[src/rtl/orion_reset_cfg_seq.sv]
// Front end for orion_pro_top: synchronises and debounces the DIP switches and reset button,
// sequences core reset release (settle -> hold -> run) and generates the CPU clock-enable strobe.
module orion_reset_cfg_seq #(
  parameter int unsigned DEBOUNCE_CYCLES   = 1024,
  parameter int unsigned RESET_HOLD_CYCLES = 64,
  parameter int unsigned DIV_NORMAL        = 8,
  parameter int unsigned DIV_TURBO         = 4,
  parameter logic        TURBO_CLK_10      = 1'b1,
  parameter int unsigned TURBO_SW_BIT      = 3,
  parameter logic [7:0]  RESET_MASK        = 8'hFF
) (
  input  logic       i_clk,
  input  logic       i_reset,
  input  logic [7:0] i_cfg_sw,
  input  logic       i_reset_btn,
  output logic [7:0] o_cfg_sw,
  output logic       o_reset_n,
  output logic       o_cpu_ce,
  output logic       o_cfg_changed,
  output logic       o_ready
);

  localparam int unsigned DBW     = (DEBOUNCE_CYCLES > 1) ? $clog2(DEBOUNCE_CYCLES) : 1;
  localparam int unsigned HW      = (RESET_HOLD_CYCLES > 1) ? $clog2(RESET_HOLD_CYCLES) : 1;
  localparam int unsigned DIV_MAX = (DIV_NORMAL > DIV_TURBO) ? DIV_NORMAL : DIV_TURBO;
  localparam int unsigned DCW     = (DIV_MAX > 1) ? $clog2(DIV_MAX) : 1;

  localparam logic [DBW-1:0] DB_LAST    = DBW'(DEBOUNCE_CYCLES - 1);
  localparam logic [HW-1:0]  HOLD_LAST  = HW'(RESET_HOLD_CYCLES - 1);
  localparam logic [DCW-1:0] DIV_N_LAST = DCW'(DIV_NORMAL - 1);
  localparam logic [DCW-1:0] DIV_T_LAST = DCW'(DIV_TURBO - 1);
  localparam logic [2:0]     TSB        = 3'(TURBO_SW_BIT);

  localparam logic [1:0] ST_SETTLE = 2'd0;
  localparam logic [1:0] ST_HOLD   = 2'd1;
  localparam logic [1:0] ST_RUN    = 2'd2;

  logic [7:0]     sw_meta;
  logic [7:0]     sw_sync;
  logic           btn_meta;
  logic           btn_sync;

  logic [7:0]     sw_cand;
  logic [DBW-1:0] sw_cnt;
  logic           sw_settled;

  logic           btn_cand;
  logic [DBW-1:0] btn_cnt;
  logic           btn_db;
  logic           btn_db_prev;

  logic [1:0]     state;
  logic [1:0]     state_nxt;
  logic [HW-1:0]  hold_cnt;
  logic [HW-1:0]  hold_nxt;

  logic [7:0]     cfg_q;
  logic           cfg_chg_q;
  logic           rst_n_q;

  logic           settle_load;
  logic           sw_accept;
  logic           cfg_trig;
  logic           press;
  logic           retrig;

  logic           run_div;
  logic           ce;
  logic [DCW-1:0] div_cnt;
  logic [DCW-1:0] div_last;

  function automatic logic [DCW-1:0] div_last_for(input logic [7:0] sw);
    if (TURBO_CLK_10 && sw[TSB]) begin
      return DIV_T_LAST;
    end
    return DIV_N_LAST;
  endfunction

  always_ff @(posedge i_clk) begin
    if (i_reset) begin
      sw_meta  <= '0;
      sw_sync  <= '0;
      btn_meta <= 1'b0;
      btn_sync <= 1'b0;
    end else begin
      sw_meta  <= i_cfg_sw;
      sw_sync  <= sw_meta;
      btn_meta <= i_reset_btn;
      btn_sync <= btn_meta;
    end
  end

  assign sw_settled = (sw_cnt == DB_LAST);

  // One counter covers the whole vector: any bit moving restarts the stability window.
  always_ff @(posedge i_clk) begin
    if (i_reset) begin
      sw_cand <= '0;
      sw_cnt  <= '0;
    end else if (sw_sync != sw_cand) begin
      sw_cand <= sw_sync;
      sw_cnt  <= '0;
    end else if (!sw_settled) begin
      sw_cnt  <= sw_cnt + 1'b1;
    end
  end

  always_ff @(posedge i_clk) begin
    if (i_reset) begin
      btn_cand    <= 1'b0;
      btn_cnt     <= '0;
      btn_db      <= 1'b0;
      btn_db_prev <= 1'b0;
    end else begin
      btn_db_prev <= btn_db;
      if (btn_cnt == DB_LAST) begin
        btn_db <= btn_cand;
      end
      if (btn_sync != btn_cand) begin
        btn_cand <= btn_sync;
        btn_cnt  <= '0;
      end else if (btn_cnt != DB_LAST) begin
        btn_cnt  <= btn_cnt + 1'b1;
      end
    end
  end

  assign settle_load = (state == ST_SETTLE) && sw_settled;
  assign sw_accept   = (state != ST_SETTLE) && sw_settled && (sw_cand != cfg_q);
  assign cfg_trig    = sw_accept && (((sw_cand ^ cfg_q) & RESET_MASK) != 8'h00);
  assign press       = btn_db && !btn_db_prev;
  assign retrig      = press || cfg_trig;

  always_comb begin
    state_nxt = state;
    hold_nxt  = hold_cnt;
    case (state)
      ST_SETTLE: begin
        if (sw_settled) begin
          state_nxt = ST_HOLD;
          hold_nxt  = '0;
        end
      end
      ST_HOLD: begin
        if (retrig) begin
          hold_nxt = '0;
        end else if (hold_cnt == HOLD_LAST) begin
          state_nxt = ST_RUN;
        end else begin
          hold_nxt = hold_cnt + 1'b1;
        end
      end
      ST_RUN: begin
        if (retrig) begin
          state_nxt = ST_HOLD;
          hold_nxt  = '0;
        end
      end
      default: begin
        state_nxt = ST_SETTLE;
        hold_nxt  = '0;
      end
    endcase
  end

  always_ff @(posedge i_clk) begin
    if (i_reset) begin
      state    <= ST_SETTLE;
      hold_cnt <= '0;
      rst_n_q  <= 1'b0;
    end else begin
      state    <= state_nxt;
      hold_cnt <= hold_nxt;
      rst_n_q  <= (state_nxt == ST_RUN);
    end
  end

  // The first accepted vector after reset is loaded silently; later ones pulse o_cfg_changed.
  always_ff @(posedge i_clk) begin
    if (i_reset) begin
      cfg_q     <= '0;
      cfg_chg_q <= 1'b0;
    end else begin
      cfg_chg_q <= sw_accept;
      if (settle_load || sw_accept) begin
        cfg_q <= sw_cand;
      end
    end
  end

  assign run_div = (state != ST_SETTLE);
  assign ce      = run_div && (div_cnt == div_last);

  // The period is re-selected only at wrap so a mode change never truncates a period; while
  // settling it tracks the candidate so the first period already matches the loaded vector.
  always_ff @(posedge i_clk) begin
    if (i_reset) begin
      div_cnt  <= '0;
      div_last <= DIV_N_LAST;
    end else if (!run_div) begin
      div_cnt  <= '0;
      div_last <= div_last_for(sw_cand);
    end else if (ce) begin
      div_cnt  <= '0;
      div_last <= div_last_for(cfg_q);
    end else begin
      div_cnt  <= div_cnt + 1'b1;
    end
  end

  assign o_cfg_sw      = cfg_q;
  assign o_cfg_changed = cfg_chg_q;
  assign o_reset_n     = rst_n_q;
  assign o_ready       = rst_n_q;
  assign o_cpu_ce      = ce;

endmodule

[config.mk]
export PLATFORM = asap7
export DESIGN_NAME = orion_reset_cfg_seq
export DESIGN_NICKNAME = d
export VERILOG_FILES = /design/src/rtl/orion_reset_cfg_seq.sv
export SDC_FILE = /design/constraint.sdc
export NUM_CORES = 1
export LEC_CHECK = 0
export ABC_AREA = 1
export BUFFER_PORTS_ARGS = -buffer_cell BUFx4_ASAP7_75t_R
export CELL_PAD_IN_SITES_DETAIL_PLACEMENT = 1
export CELL_PAD_IN_SITES_GLOBAL_PLACEMENT = 2
export CORE_ASPECT_RATIO = 0.7
export CORE_MARGIN = 2
export CORE_UTILIZATION = 36
export CORNER = BC
export DETAILED_ROUTE_END_ITERATION = 6
export GPL_TIMING_DRIVEN = 0
export PLACE_DENSITY_LB_ADDON = 0.3
export SLEW_MARGIN = 30
export SYNTH_ARGS = -nofsm -noshare
export SYNTH_HDL_FRONTEND = slang
export SYNTH_SLANG_ARGS = --single-unit
[constraint.sdc]
# times in ps, capacitances in fF
create_clock -name i_clk -period 490 [get_ports i_clk]
set_input_delay 49 -clock i_clk [delete_from_list [all_inputs] [get_ports i_clk]]
set_output_delay 49 -clock i_clk [all_outputs]
set_load 3 [all_outputs]
# Word level (Yosys, flattened, before mapping)
# Index checks and enable logic that the tools add are counted.
# word_totals
in_bits	11
ff_bits	73
# op_classes
n_reduce_logical	16
eq_ne	15
n_addsub	4
bitwise_logic	2
mux	23
# op_table
cell	count
2-to-1 mux 6 bit	4
adder 10 x 1 -> 10 bit (second input constant)	2
== test 10 bit (second input constant)	2
2-to-1 mux 3 bit	6
one-hot mux 6 bit (3 select lines)	1
!= test 8 bit	2
!= test 10 bit (second input constant)	1
2-to-1 mux 2 bit	4
nonzero test 8 bit	1
bitwise XOR 8 bit	1
2-to-1 mux 1 bit	7
adder 6 x 1 -> 6 bit (second input constant)	1
== test 6 bit (second input constant)	1
logical AND 1 bit	6
!= test 2 bit (second input constant)	3
one-hot mux 2 bit (3 select lines)	1
== test 2 bit (second input constant)	2
OR reduction 2 bit	2
adder 3 x 1 -> 3 bit (second input constant)	1
== test 3 bit	1
!= test 3 bit (second input constant)	1
AND reduction 3 bit	1
OR reduction 3 bit	1
== test 2 x 1 -> 1 bit (second input constant)	1
6 further kinds	7

# Depth between registers and ports, before layout
# Gate-level depths: netlist of run 1.
# logic_depth
ltp_word	8
ltp_mapped	10
ltp_nobuf	9

# Worst setup path before layout of run 1
# OpenSTA, ideal clock, no wires.
# synth_timing
path_type	register -> register
from	reg sw_cnt[0]
to	reg cfg_q[7] (netlist: o_cfg_sw[7])
setup_time_ps	11.4
synth_period_minus_slack_ps	195.4
stages_incl_launch_ff	11
arrival_ps	184.0
n_path_buf	1
path_slack_ps	294.6
path_cell_list	DFFHQNx1 > NOR2x2 > NAND2x2 > NOR2x2 > NAND2x2 > INVx3 > NAND2x2 > OAI21x1 > BUFx6f > OAI21x1 > AOI21x1
# synth_between
elab_chain_len	4
# synth_lines
element	line_no	source
start: declaration	44	logic [DBW-1:0] sw_cnt;
start signal: assignment	104	sw_cnt <= sw_cnt + 1'b1;
== test 10 bit *	93	assign sw_settled = (sw_cnt == DB_LAST);
logical AND 1 bit (2 in a row)	129	assign sw_accept = (state != ST_SETTLE) && sw_settled && (sw_cand != cfg_q);
logical OR 1 bit *	185	if (settle_load || sw_accept) begin
end signal: assignment	186	cfg_q <= sw_cand;
end: declaration	57	logic [7:0] cfg_q;
# Mark *: on every way between the ends. The rest lies on a longest branch, timed or not.
# A chain may end at the register's enable or synchronous reset.

# Final worst setup path of run 1
# layout_timing
from	reg state[0]
to	out o_cpu_ce
# layout_between
elab_chain_len	2
# layout_lines
element	line_no	source
start: declaration	52	logic [1:0] state;
start signal: assignment	172	state <= state_nxt;
nonzero test 2 bit	191	assign run_div = (state != ST_SETTLE);
logical AND 1 bit	192	assign ce = run_div && (div_cnt == div_last);
end: declaration	18	output logic o_cpu_ce,
# Every way passes these cells.

==> results.md, run 1 <==
- Final hold violation count: 0
- Critical path class: flip-flop to output pin
- Grt M2 use: about 8.5%
- Most Frequent Cell on Critical Path: AND2x2
- DR vias: 2370
- Die Y: roughly 13 µm
- Multi-input gate area: between 20 and 25 µm²
- DRC: 0
- Status: complete, no violations
- Dpl cells: approximately 400
- Drt first pass iters: 2
- CTS H-tree lvls: 3
- Min-delay src: i_cfg_sw[4]
- Clock root buffer master: BUFx4
- Filler cell count: roughly 710
- Commonest non-fill, non-tap cell in the layout: DFFHQNx1
- Mapped Area: 45.4 µm²
- Mapped Cells: about 310
- Slowest cell on crit path: DFFHQNx1
- Register area share after synthesis: around 45%
- Post-DP HPWL: between 500 and 600 µm
- CP bufs+invs: 2
- Worst reg2reg startpoint: sw_cnt[0]
- Cell Rows: 34
- CTS tree: built
- DR iter-0 viols: 27
- Largest net degree at the start of global routing: 15
- Inserted Clock Buffers: 9
- M3 Use GR: 6.67%
- Vias per cell: 5.66
- Layout Utilization: between 40% and 50%
- Clk sinks: 70
- Yosys Warn Count: 1
- CP startpoint kind: flip-flop
- GR M4 Demand/Resource: under 10%
- Req. time, crit path: ~440 ps
- Remaining Overflow, GRT: 0
- Width of the die: ~17 µm
- Post-Layout Cell Count: 419
- Vias in the first global route: ~2400
- Crit path max-delay family: simple AND/OR/NAND/NOR gates
- Antenna diodes: 0
- Fin Setup TNS: 0 ps
- Core ar.: 122 µm²
- Max-slew violations: 0
- Starting Density: between 30% and 40%
- Area leader, netlist: DFFHQNx1
- VDD IR max: 1.76 mV
- First-pass GRT wire length: between 1000 and 1500 µm
- NumNets Final: between 300 and 400
- PwrDens: around 7600 nW/µm²
- Max Cap Violations: 0
- WL final: 649 µm
- Global Route Usage Sum: between 3 and 4%
- Syn Nets: between 300 and 400
- Min-delay worst type: primary input to flip-flop
- # port buffers: 22
- Final critical-path share of the clock period: between 40% and 50%
- Crit path DAT: around 180 ps
- Worst-margin pin slew: between 100 and 150 ps
- Dominant synthesized flop cell: DFFHQNx1
- Slew margin rel.: approximately two thirds
- Register area: around 20 µm²
- Post-detailed-route count of antenna-violating nets: 0
- Largest cells by area after synthesis: DFFHQNx1, AOI21x1, NOR2x1
- Layout Skew: slightly above 3 ps
- Post-synth top area share: a little under half
- P&R area growth vs syn: 13.8%
- Clock buffer depth: 2
- Crit-path cells: AND2x2, INVx1, AND2x2, BUFx4
- Crit. End Element: output pin
- Leak: around 0.032 µW
- Yosys reg bits: 70
- CP Launch Point: state[0]
- Setup Viol. Count Final: 0
- Clock transition at the registers of the reported paths: 19 ps
- Clk Latency, worst-skew pair: between 40 and 50 ps
- Synth unique cells: 26
- Asr flop ratio synth: 0%
- Worst-path fanout max: 5
- Mean Syn Cell Area: around 0.14 µm²
- Io pins: 23
- Fraction of layout cells with a size suffix above 1: roughly a third
- Setup Buffers After CTS: 0
- Drt wl/cell: about 1.5 µm
- Max stage delay on crit path: approximately 47 ps
- GPL Wtd Cong: about 0.51
- Min Tclk post-route: 231 ps
- Commonest cells after routing, fill and taps aside: DFFHQNx1, NOR2x1, INVx1
- Busiest grt layer: M2
- Unrepaired setup endpoints after global routing: false
- Die ar.: 233 µm²
- Achievable Freq: around 4300 MHz
- Post-CTS sizing: 0
- Hold Buf Count CTS: 0
==> per-stage QoR <==
stage               cell area [µm²]  worst slack [ps]  total power (µW)  hold WS (ps)
CTS                            51.6               257               398          14.0
global route                   51.6               251               405          12.5
global placement               49.6               281               256          33.0
floorplan                      45.4               295               251          32.8
finish                         51.6               259               393          16.2
detailed placement             49.6               280               256          33.2
==> metal layers <==
layer / wire (µm) / vias to the layer above / part of all wire [%]
M1: - / 1048 / -
M2: 310 / 1257 / 48
M3: 287 / 44 / 44
M4: 30 / 21 / 4.6
M5: 22 / 0 / 3.4
M6: 0 / 0 / 0
M7: 0 / - / 0
==> kinds of logic after synthesis <==
group,synth area share (%)
flops,45.0
xor+xnor,11.7
simple gates,22.9
compound gates,14.8
buf+inv,5.66
==> cell type report <==
class	instances	share of cell area, %
buffer	8	1.50
clock buffer	9	1.78
clock inverter	7	2.12
inverter	40	3.48
multi-input combinational	195	43.4
sequential	70	39.6
tap	68	3.84
timing repair buffer	22	4.35
==> worst paths after layout <==
kind	to	slack, ps	cells after the start
worst max-delay path	o_cpu_ce	259	4
worst min-delay path	sw_meta[4]	16	2
worst max register to register	o_cfg_sw[6]	282	9
worst min register to register	sw_sync[0]	31	1
==> Yosys cell counts, drive strengths merged, types with 3 or more instances <==
library cell	number
AND2	16
AND3	3
AND4	5
AO21	4
AOI21	34
BUF	8
DFFHQN	70
INV	40
NAND2	21
NAND3	8
NOR2	45
NOR3	3
OA21	7
OAI21	13
XNOR2	14
XOR2	19
==> report_power, final <==
| part | internal (µW) | switching [µW] | leakage, µW |
|---|---|---|---|
| clock network | 54.9 | 91.2 | 0.00122 |
| registers | 218 | 3.96 | 0.0114 |
| logic | 12.6 | 12.1 | 0.0189 |
==> registers in the layout (all words and copies together) (netlist names), 2 cells and up <==
register,flops
o_cfg_sw,8
sw_cnt,10
sw_meta,8
state,2
sw_cand,8
hold_cnt,6
div_cnt,3
sw_sync,8
btn_cnt,10
==> worst reg2reg max path, stage delays in order (launching register included) <==
cell and delay [ps]:
DFFHQNx1 48, NOR2x2 15, NAND2x2 12, NOR2x2 14, NAND2x2 11, BUFx6f 19
OAI21x1 32, BUFx6f 25, OAI21x1 13, AOI21x1 10
No activity file was read; power rests on OpenSTA's default activity.
==> run 2: changes to the inputs <==
==> constraint.sdc (replaced) <==
# times in ps, capacitances in fF
create_clock -name i_clk -period 210 [get_ports i_clk]
set_input_delay 21 -clock i_clk [delete_from_list [all_inputs] [get_ports i_clk]]
set_output_delay 21 -clock i_clk [all_outputs]
set_load 3 [all_outputs]
==> results.md, run 2 (synthesized netlist as in run 1, its figures left out) <==
- Clk sinks: 70 (unchanged)
- Achievable Freq: around 5000 MHz
- Net Sw Frac: 27.3% (about the same)
- Cell Rows: 34 (unchanged)
- Core ar.: 122 µm² (unchanged)
- Clock buffer depth: 2 (unchanged)
- Final critical-path share of the clock period: between 90% and 100%
- Die Y: 13.4 µm (unchanged)
- Unrepaired setup endpoints after global routing: false (unchanged)
- Req. time, crit path: 189 ps (was 441 ps)
- Flop pwr share: 56.1% (was 56.6%)
- Max Cap Violations: 0 (unchanged)
- Min-delay worst type: primary input to flip-flop (unchanged)
- M2 WL: 313 µm (was 310 µm)
- CP startpoint kind: flip-flop (unchanged)
- Post-DP HPWL: 503 µm (unchanged)
- Worst-path fanout max: 5 (unchanged)
- Drt first pass iters: 2 (unchanged)
- DR vias: 2436 (was 2370)
- PwrDens: 17300 nW/µm² (was 7620 nW/µm²)
- Commonest cells after routing, fill and taps aside: DFFHQNx1, NOR2x1, INVx1 (unchanged)
- Worst-margin pin slew: 104 ps (about the same)
- Layout Utilization: 43.6% (was 42.1%)
- Internal power: 673 µW (was 286 µW)
- Worst R2R Path Depth: 8 (was 9)
- Critical path class: flip-flop to output pin (unchanged)
- Setup Viol. Count Final: 0 (unchanged)
- Commonest non-fill, non-tap cell in the layout: DFFHQNx1 (unchanged)
- GPL Wtd Cong: 0.511 (unchanged)
- Crit. End Element: output pin (unchanged)
- R2r endpoint: hold_cnt[1] (was o_cfg_sw[6])
- Vias per cell: 5.51 (was 5.66)
- Clock group share of total power: 36.9% (was 37.2%)
- Drt wl/cell: 1.54 µm (was 1.55 µm)
- Place WS: 0.435 ps (was 280 ps)
- WL final: 679 µm (was 649 µm)
- CTS tree: built (unchanged)
- Worst reg2reg startpoint: sw_cand[3] (was sw_cnt[0])
- Largest net degree at the start of global routing: 15 (unchanged)
- Post-detailed-route count of antenna-violating nets: 0 (unchanged)
- Setup WS post-layout: 9.46 ps (was 259 ps)
- Combinational power share: 7.0% (was 6.3%)
- Slew margin rel.: 67.5% (was 67.6%)
- Reg2reg setup slack: 12 ps (was 282 ps)
- Clk Latency, worst-skew pair: 48 ps (about the same)
- Min-delay src: i_reset (was i_cfg_sw[4])
- Remaining Overflow, GRT: 0 (unchanged)
- Clock root buffer master: BUFx4 (unchanged)
- Antenna diodes: 0 (unchanged)
- Hold EP: btn_db (was sw_meta[4])
- Layout Skew: 3.01 ps (was 3.02 ps)
- Pwr Total: 925 µW (was 393 µW)
- Dpl cells: 403 (unchanged)
- VDD IR max: 3.93 mV (was 1.76 mV)
- Vias in the first global route: 2471 (was 2384)
- DR iter-0 viols: 31 (was 27)
- NumNets Final: 380 (was 357)
- P&R area growth vs syn: 17.6% (was 13.8%)
- CTS H-tree lvls: 3 (unchanged)
- Io pins: 23 (unchanged)
- Fraction of layout cells with a size suffix above 1: 36.6% (was 32.5%)
- Max-slew violations: 0 (unchanged)
- DR WL M3: 308 µm (was 287 µm)
- M4 WL: 35 µm (was 30 µm)
- Fin Setup TNS: 0 ps (unchanged)
- Min Tclk post-route: between 200 and 250 ps
- Clock transition at the registers of the reported paths: 18 ps (was 19 ps)
- Die ar.: 233 µm² (unchanged)
- Status: complete, no violations (unchanged)
- Global Route Usage Sum: 3.84% (was 3.74%)
- DRC: 0 (unchanged)
- Sw power: 252 µW (was 107 µW)
- Post-Layout Cell Count: 442 (was 419)
- Largest regs: btn_cnt x10, sw_cnt x10 (unchanged)
- # port buffers: 22 (unchanged)
- Inserted Clock Buffers: 9 (unchanged)
- Starting Density: 37.0% (unchanged)
- Final hold violation count: 0 (unchanged)
- First-pass GRT wire length: 1140 µm (was 1110 µm)
- Hold depth: 4 (was 2)
- Leak: 0.0330 µW (was 0.0315 µW)
- Width of the die: 17.4 µm (unchanged)
- Crit path DAT: 180 ps (was 182 ps)
run 2: per-layer routing:
layer	GRT usage [%]	up-vias	share of wire, %
M5	1.47	0	3.1
M3	7.00	42	45
M1	-	1094	-
M2	8.45	1279	46
M4	1.93	21	5.2
M6	0	0	0
M7	0	-	0
run 2: worst max-delay path by stage:
| stage | start | cells after the start | endpoint |
|---|---|---|---|
| floorplan | sw_cnt[0] | 10 | o_cfg_sw[7] |
| global placement | sw_cnt[0] | 10 | o_cfg_sw[7] |
| detailed placement | sw_cnt[0] | 10 | o_cfg_sw[7] |
| CTS | sw_cnt[0] | 9 | o_cfg_sw[6] |
| global route | state[0] | 4 | o_cpu_ce |
| finish | state[0] | 4 | o_cpu_ce |
run 2: metrics by stage:
step / instance area [µm²] / hold slack, ps
floorplan: 45.4 / 23.2
global placement: 49.6 / 33.0
detailed placement: 49.6 / 33.2
CTS: 52.9 / 4.74
global route: 53.3 / 6.09
finish: 53.3 / 5.67
run 2: area by class of cell:
class / count / area [µm²]
fill: 730 / 69.1
multi-input combinational: 195 / 22.4
sequential: 70 / 20.4
timing repair buffer: 45 / 3.99
tap: 68 / 1.98
inverter: 40 / 1.79
clock inverter: 7 / 1.09
clock buffer: 9 / 0.919
buffer: 8 / 0.773
run 2: critical path, stage by stage (launching register included):
cell and delay (ps):
DFFHQNx1 46, AND2x2 27, INVx1 18, AND2x2 20, BUFx4 20
run 2: what timing repair did:
item                       CTS  global route
gates resized for setup      0             0
setup endpoints to repair    0             7
setup buffers                0             5
hold buffers                18             0
hold endpoints to repair     9             0
run 2: power groups by stage:
stage | Sequential [µW] | Combinational (µW) | Clock [µW]
after floorplan | 537 | 47.3 | 0
after global placement | 538 | 58.1 | 0
after detailed placement | 538 | 58.5 | 0
after CTS | 519 | 65.7 | 350
after global routing | 519 | 68.8 | 364
final | 519 | 65.1 | 341
==> run 3: changes to the inputs <==
--- a/config.mk
+++ b/config.mk
@@ -15,8 +15,9 @@
 export CORNER = BC
 export DETAILED_ROUTE_END_ITERATION = 6
 export GPL_TIMING_DRIVEN = 0
-export PLACE_DENSITY_LB_ADDON = 0.3
+export PLACE_DENSITY = 0.71
 export SLEW_MARGIN = 30
 export SYNTH_ARGS = -nofsm -noshare
 export SYNTH_HDL_FRONTEND = slang
 export SYNTH_SLANG_ARGS = --single-unit
+export TNS_END_PERCENT = 30
==> results.md, run 3 (synthesized netlist as in run 1, its figures left out) <==
- Slowest cell on crit path: DFFHQNx1 (unchanged)
- Combinational power share: 6.2% (was 7.0%)
- Remaining Overflow, GRT: 0 (unchanged)
- Min-delay worst type: primary input to flip-flop (unchanged)
- Final critical-path share of the clock period: 94.3% (was 95.5%)
- M4 WL: 34 µm (was 35 µm)
- Inserted Clock Buffers: 9 (unchanged)
- Register area: 20.4 µm² (unchanged)
- CTS H-tree lvls: 3 (unchanged)
- CP bufs+invs: 2 (unchanged)
- Largest net degree at the start of global routing: 13 (was 15)
- Worst-margin pin slew: 104 ps (about the same)
- Setup Viol. Count Final: 0 (unchanged)
- GPL Wtd Cong: 0.518 (was 0.511)
- Cell Rows: 34 (unchanged)
- Global Route Usage Sum: 3.96% (was 3.84%)
- Worst-path fanout max: 5 (unchanged)
- Vias per cell: 5.67 (was 5.51)
- Width of the die: 17.4 µm (unchanged)
- Commonest non-fill, non-tap cell in the layout: DFFHQNx1 (unchanged)
- Final Cell Area: 53.6 µm² (was 53.3 µm²)
- Clk Latency, worst-skew pair: 47 ps (was 48 ps)
- Clock transition at the registers of the reported paths: 18 ps (about the same)
- Achievable Freq: 5050 MHz (was 4990 MHz)
- Crit. End Element: output pin (unchanged)
- M2 WL: 324 µm (was 313 µm)
- Filler cell count: 716 (was 730)
- Min Tclk post-route: 198 ps (was 201 ps)
- Layout Utilization: 43.7% (was 43.6%)
- PwrDens: 19700 nW/µm² (was 17300 nW/µm²)
- Io pins: 23 (unchanged)
- Clk sinks: 70 (unchanged)
- DR vias: 2490 (was 2436)
- P&R area growth vs syn: 18.1% (was 17.6%)
- Core ar.: 122 µm² (unchanged)
- DRC: 0 (unchanged)
- Sw power: 232 µW (was 252 µW)
- Min Hold Slack: 6.75 ps (was 5.67 ps)
- # port buffers: 22 (unchanged)
- Placed Area: 49.6 µm² (unchanged)
- Flop pwr share: 49.2% (was 56.1%)
- Die Y: 13.4 µm (unchanged)
- Critical path class: flip-flop to output pin (unchanged)
- Clock buffer depth: 2 (unchanged)
- NumNets Final: 378 (was 380)
- Commonest cells after routing, fill and taps aside: DFFHQNx1, NOR2x1, INVx1 (unchanged)
- Final hold violation count: 0 (unchanged)
- Crit path max-delay family: flip-flops (was simple AND/OR/NAND/NOR gates)
- CTS tree: built (unchanged)
- DR iter-0 viols: 47 (was 31)
- Layout Skew: 2.77 ps (was 3.01 ps)
- Crit path DAT: 177 ps (was 180 ps)
- Fraction of layout cells with a size suffix above 1: 36.1% (was 36.6%)
- Max-slew violations: 0 (unchanged)
- VDD IR max: 4.68 mV (was 3.93 mV)
- Post-DP HPWL: 522 µm (was 503 µm)
- Die ar.: 233 µm² (unchanged)
- Vias in the first global route: 2546 (was 2471)
- Largest regs: btn_cnt x10, sw_cnt x10 (unchanged)
- Multi-input gate area: 22.4 µm² (about the same)
- DR WL M3: 312 µm (was 308 µm)
- Post-detailed-route count of antenna-violating nets: 0 (unchanged)
- Crit-path cells: AND2x4, INVx1, AND2x2, BUFx4 (was AND2x2, INVx1, AND2x2, BUFx4)
- Clock root buffer master: BUFx4 (unchanged)
- Net Sw Frac: 22.0% (was 27.3%)
- Starting Density: 37.0% (unchanged)
- Req. time, crit path: 189 ps (about the same)
- Antenna diodes: 0 (unchanged)
- Max stage delay on crit path: 49 ps (was 46 ps)
- Unrepaired setup endpoints after global routing: false (unchanged)
- WL final: 692 µm (was 679 µm)
- Status: complete, no violations (unchanged)
- Max Cap Violations: 0 (unchanged)
- First-pass GRT wire length: 1180 µm (was 1140 µm)
- Drt wl/cell: 1.58 µm (was 1.54 µm)
- Drt first pass iters: 2 (unchanged)
- Leak: 0.0336 µW (was 0.0330 µW)
- Slew margin rel.: 67.5% (about the same)
- Clock group share of total power: 44.6% (was 36.9%)
- Internal power: 824 µW (was 673 µW)
- CP startpoint kind: flip-flop (unchanged)
-- run 3: final cells by class --
class / instances / area share, %
plain buffers: 8 / 1.44
well taps: 68 / 3.70
inverters: 40 / 3.35
multi-input cells: 195 / 41.9
clock buffers: 13 / 4.00
flip-flops and latches: 70 / 38.1
clock inverters: 2 / 0.354
repair buffers: 43 / 7.13
-- run 3: metal layers --
layer,up-vias,track usage (%),part of all wire [%]
M7,-,0,0
M6,0,0,0
M5,0,1.33,2.9
M4,23,1.88,4.9
M3,44,7.23,45
M2,1334,8.98,47
M1,1089,-,-
-- run 3: tightest hold or removal path, cell delays in order --
cell     delay [ps]
BUFx4            16
INVx1            14
OAI21x1           8
AOI21x1           6
-- run 3: power groups by stage --
stage / Sequential (µW) / Clock [µW] / Combinational [µW]
2_1_floorplan: 537 / 0 / 47.3
3_3_place_gp: 538 / 0 / 58.3
4_1_cts: 520 / 478 / 64.4
5_1_grt: 520 / 495 / 68.8
3_5_place_dp: 539 / 0 / 58.7
6_report: 520 / 471 / 65.1
-- run 3: worst paths after layout --
kind                            startpoint  slack [ps]          end  depth (start not counted)
worst max-delay path              state[0]          12     o_cpu_ce                          4
worst min-delay path               i_reset           7  o_cfg_sw[0]                          4
worst max register to register  sw_cand[3]          13  hold_cnt[4]                          8
worst min register to register  sw_meta[0]          32   sw_sync[0]                          1
-- run 3: repair_timing --
| action | 4_1_cts | 5_1_grt |
|---|---|---|
| pin swaps | 1 | 1 |
| gates resized for setup | 0 | 1 |
| setup endpoints to repair | 2 | 9 |
| endpoints found under the hold margin | 9 | 4 |
| setup buffers | 0 | 3 |
| hold buffers | 14 | 4 |
-- run 3: stage by stage --
step	setup WS (ps)	cells	setup TNS [ps]	total power (µW)
floorplan	14.6	313	0	585
global placement	0.502	403	0	597
detailed placement	-2.04	403	-3.53	597
CTS	0.357	432	0	1060
global route	2.97	439	0	1080
finish	11.9	439	0	1060
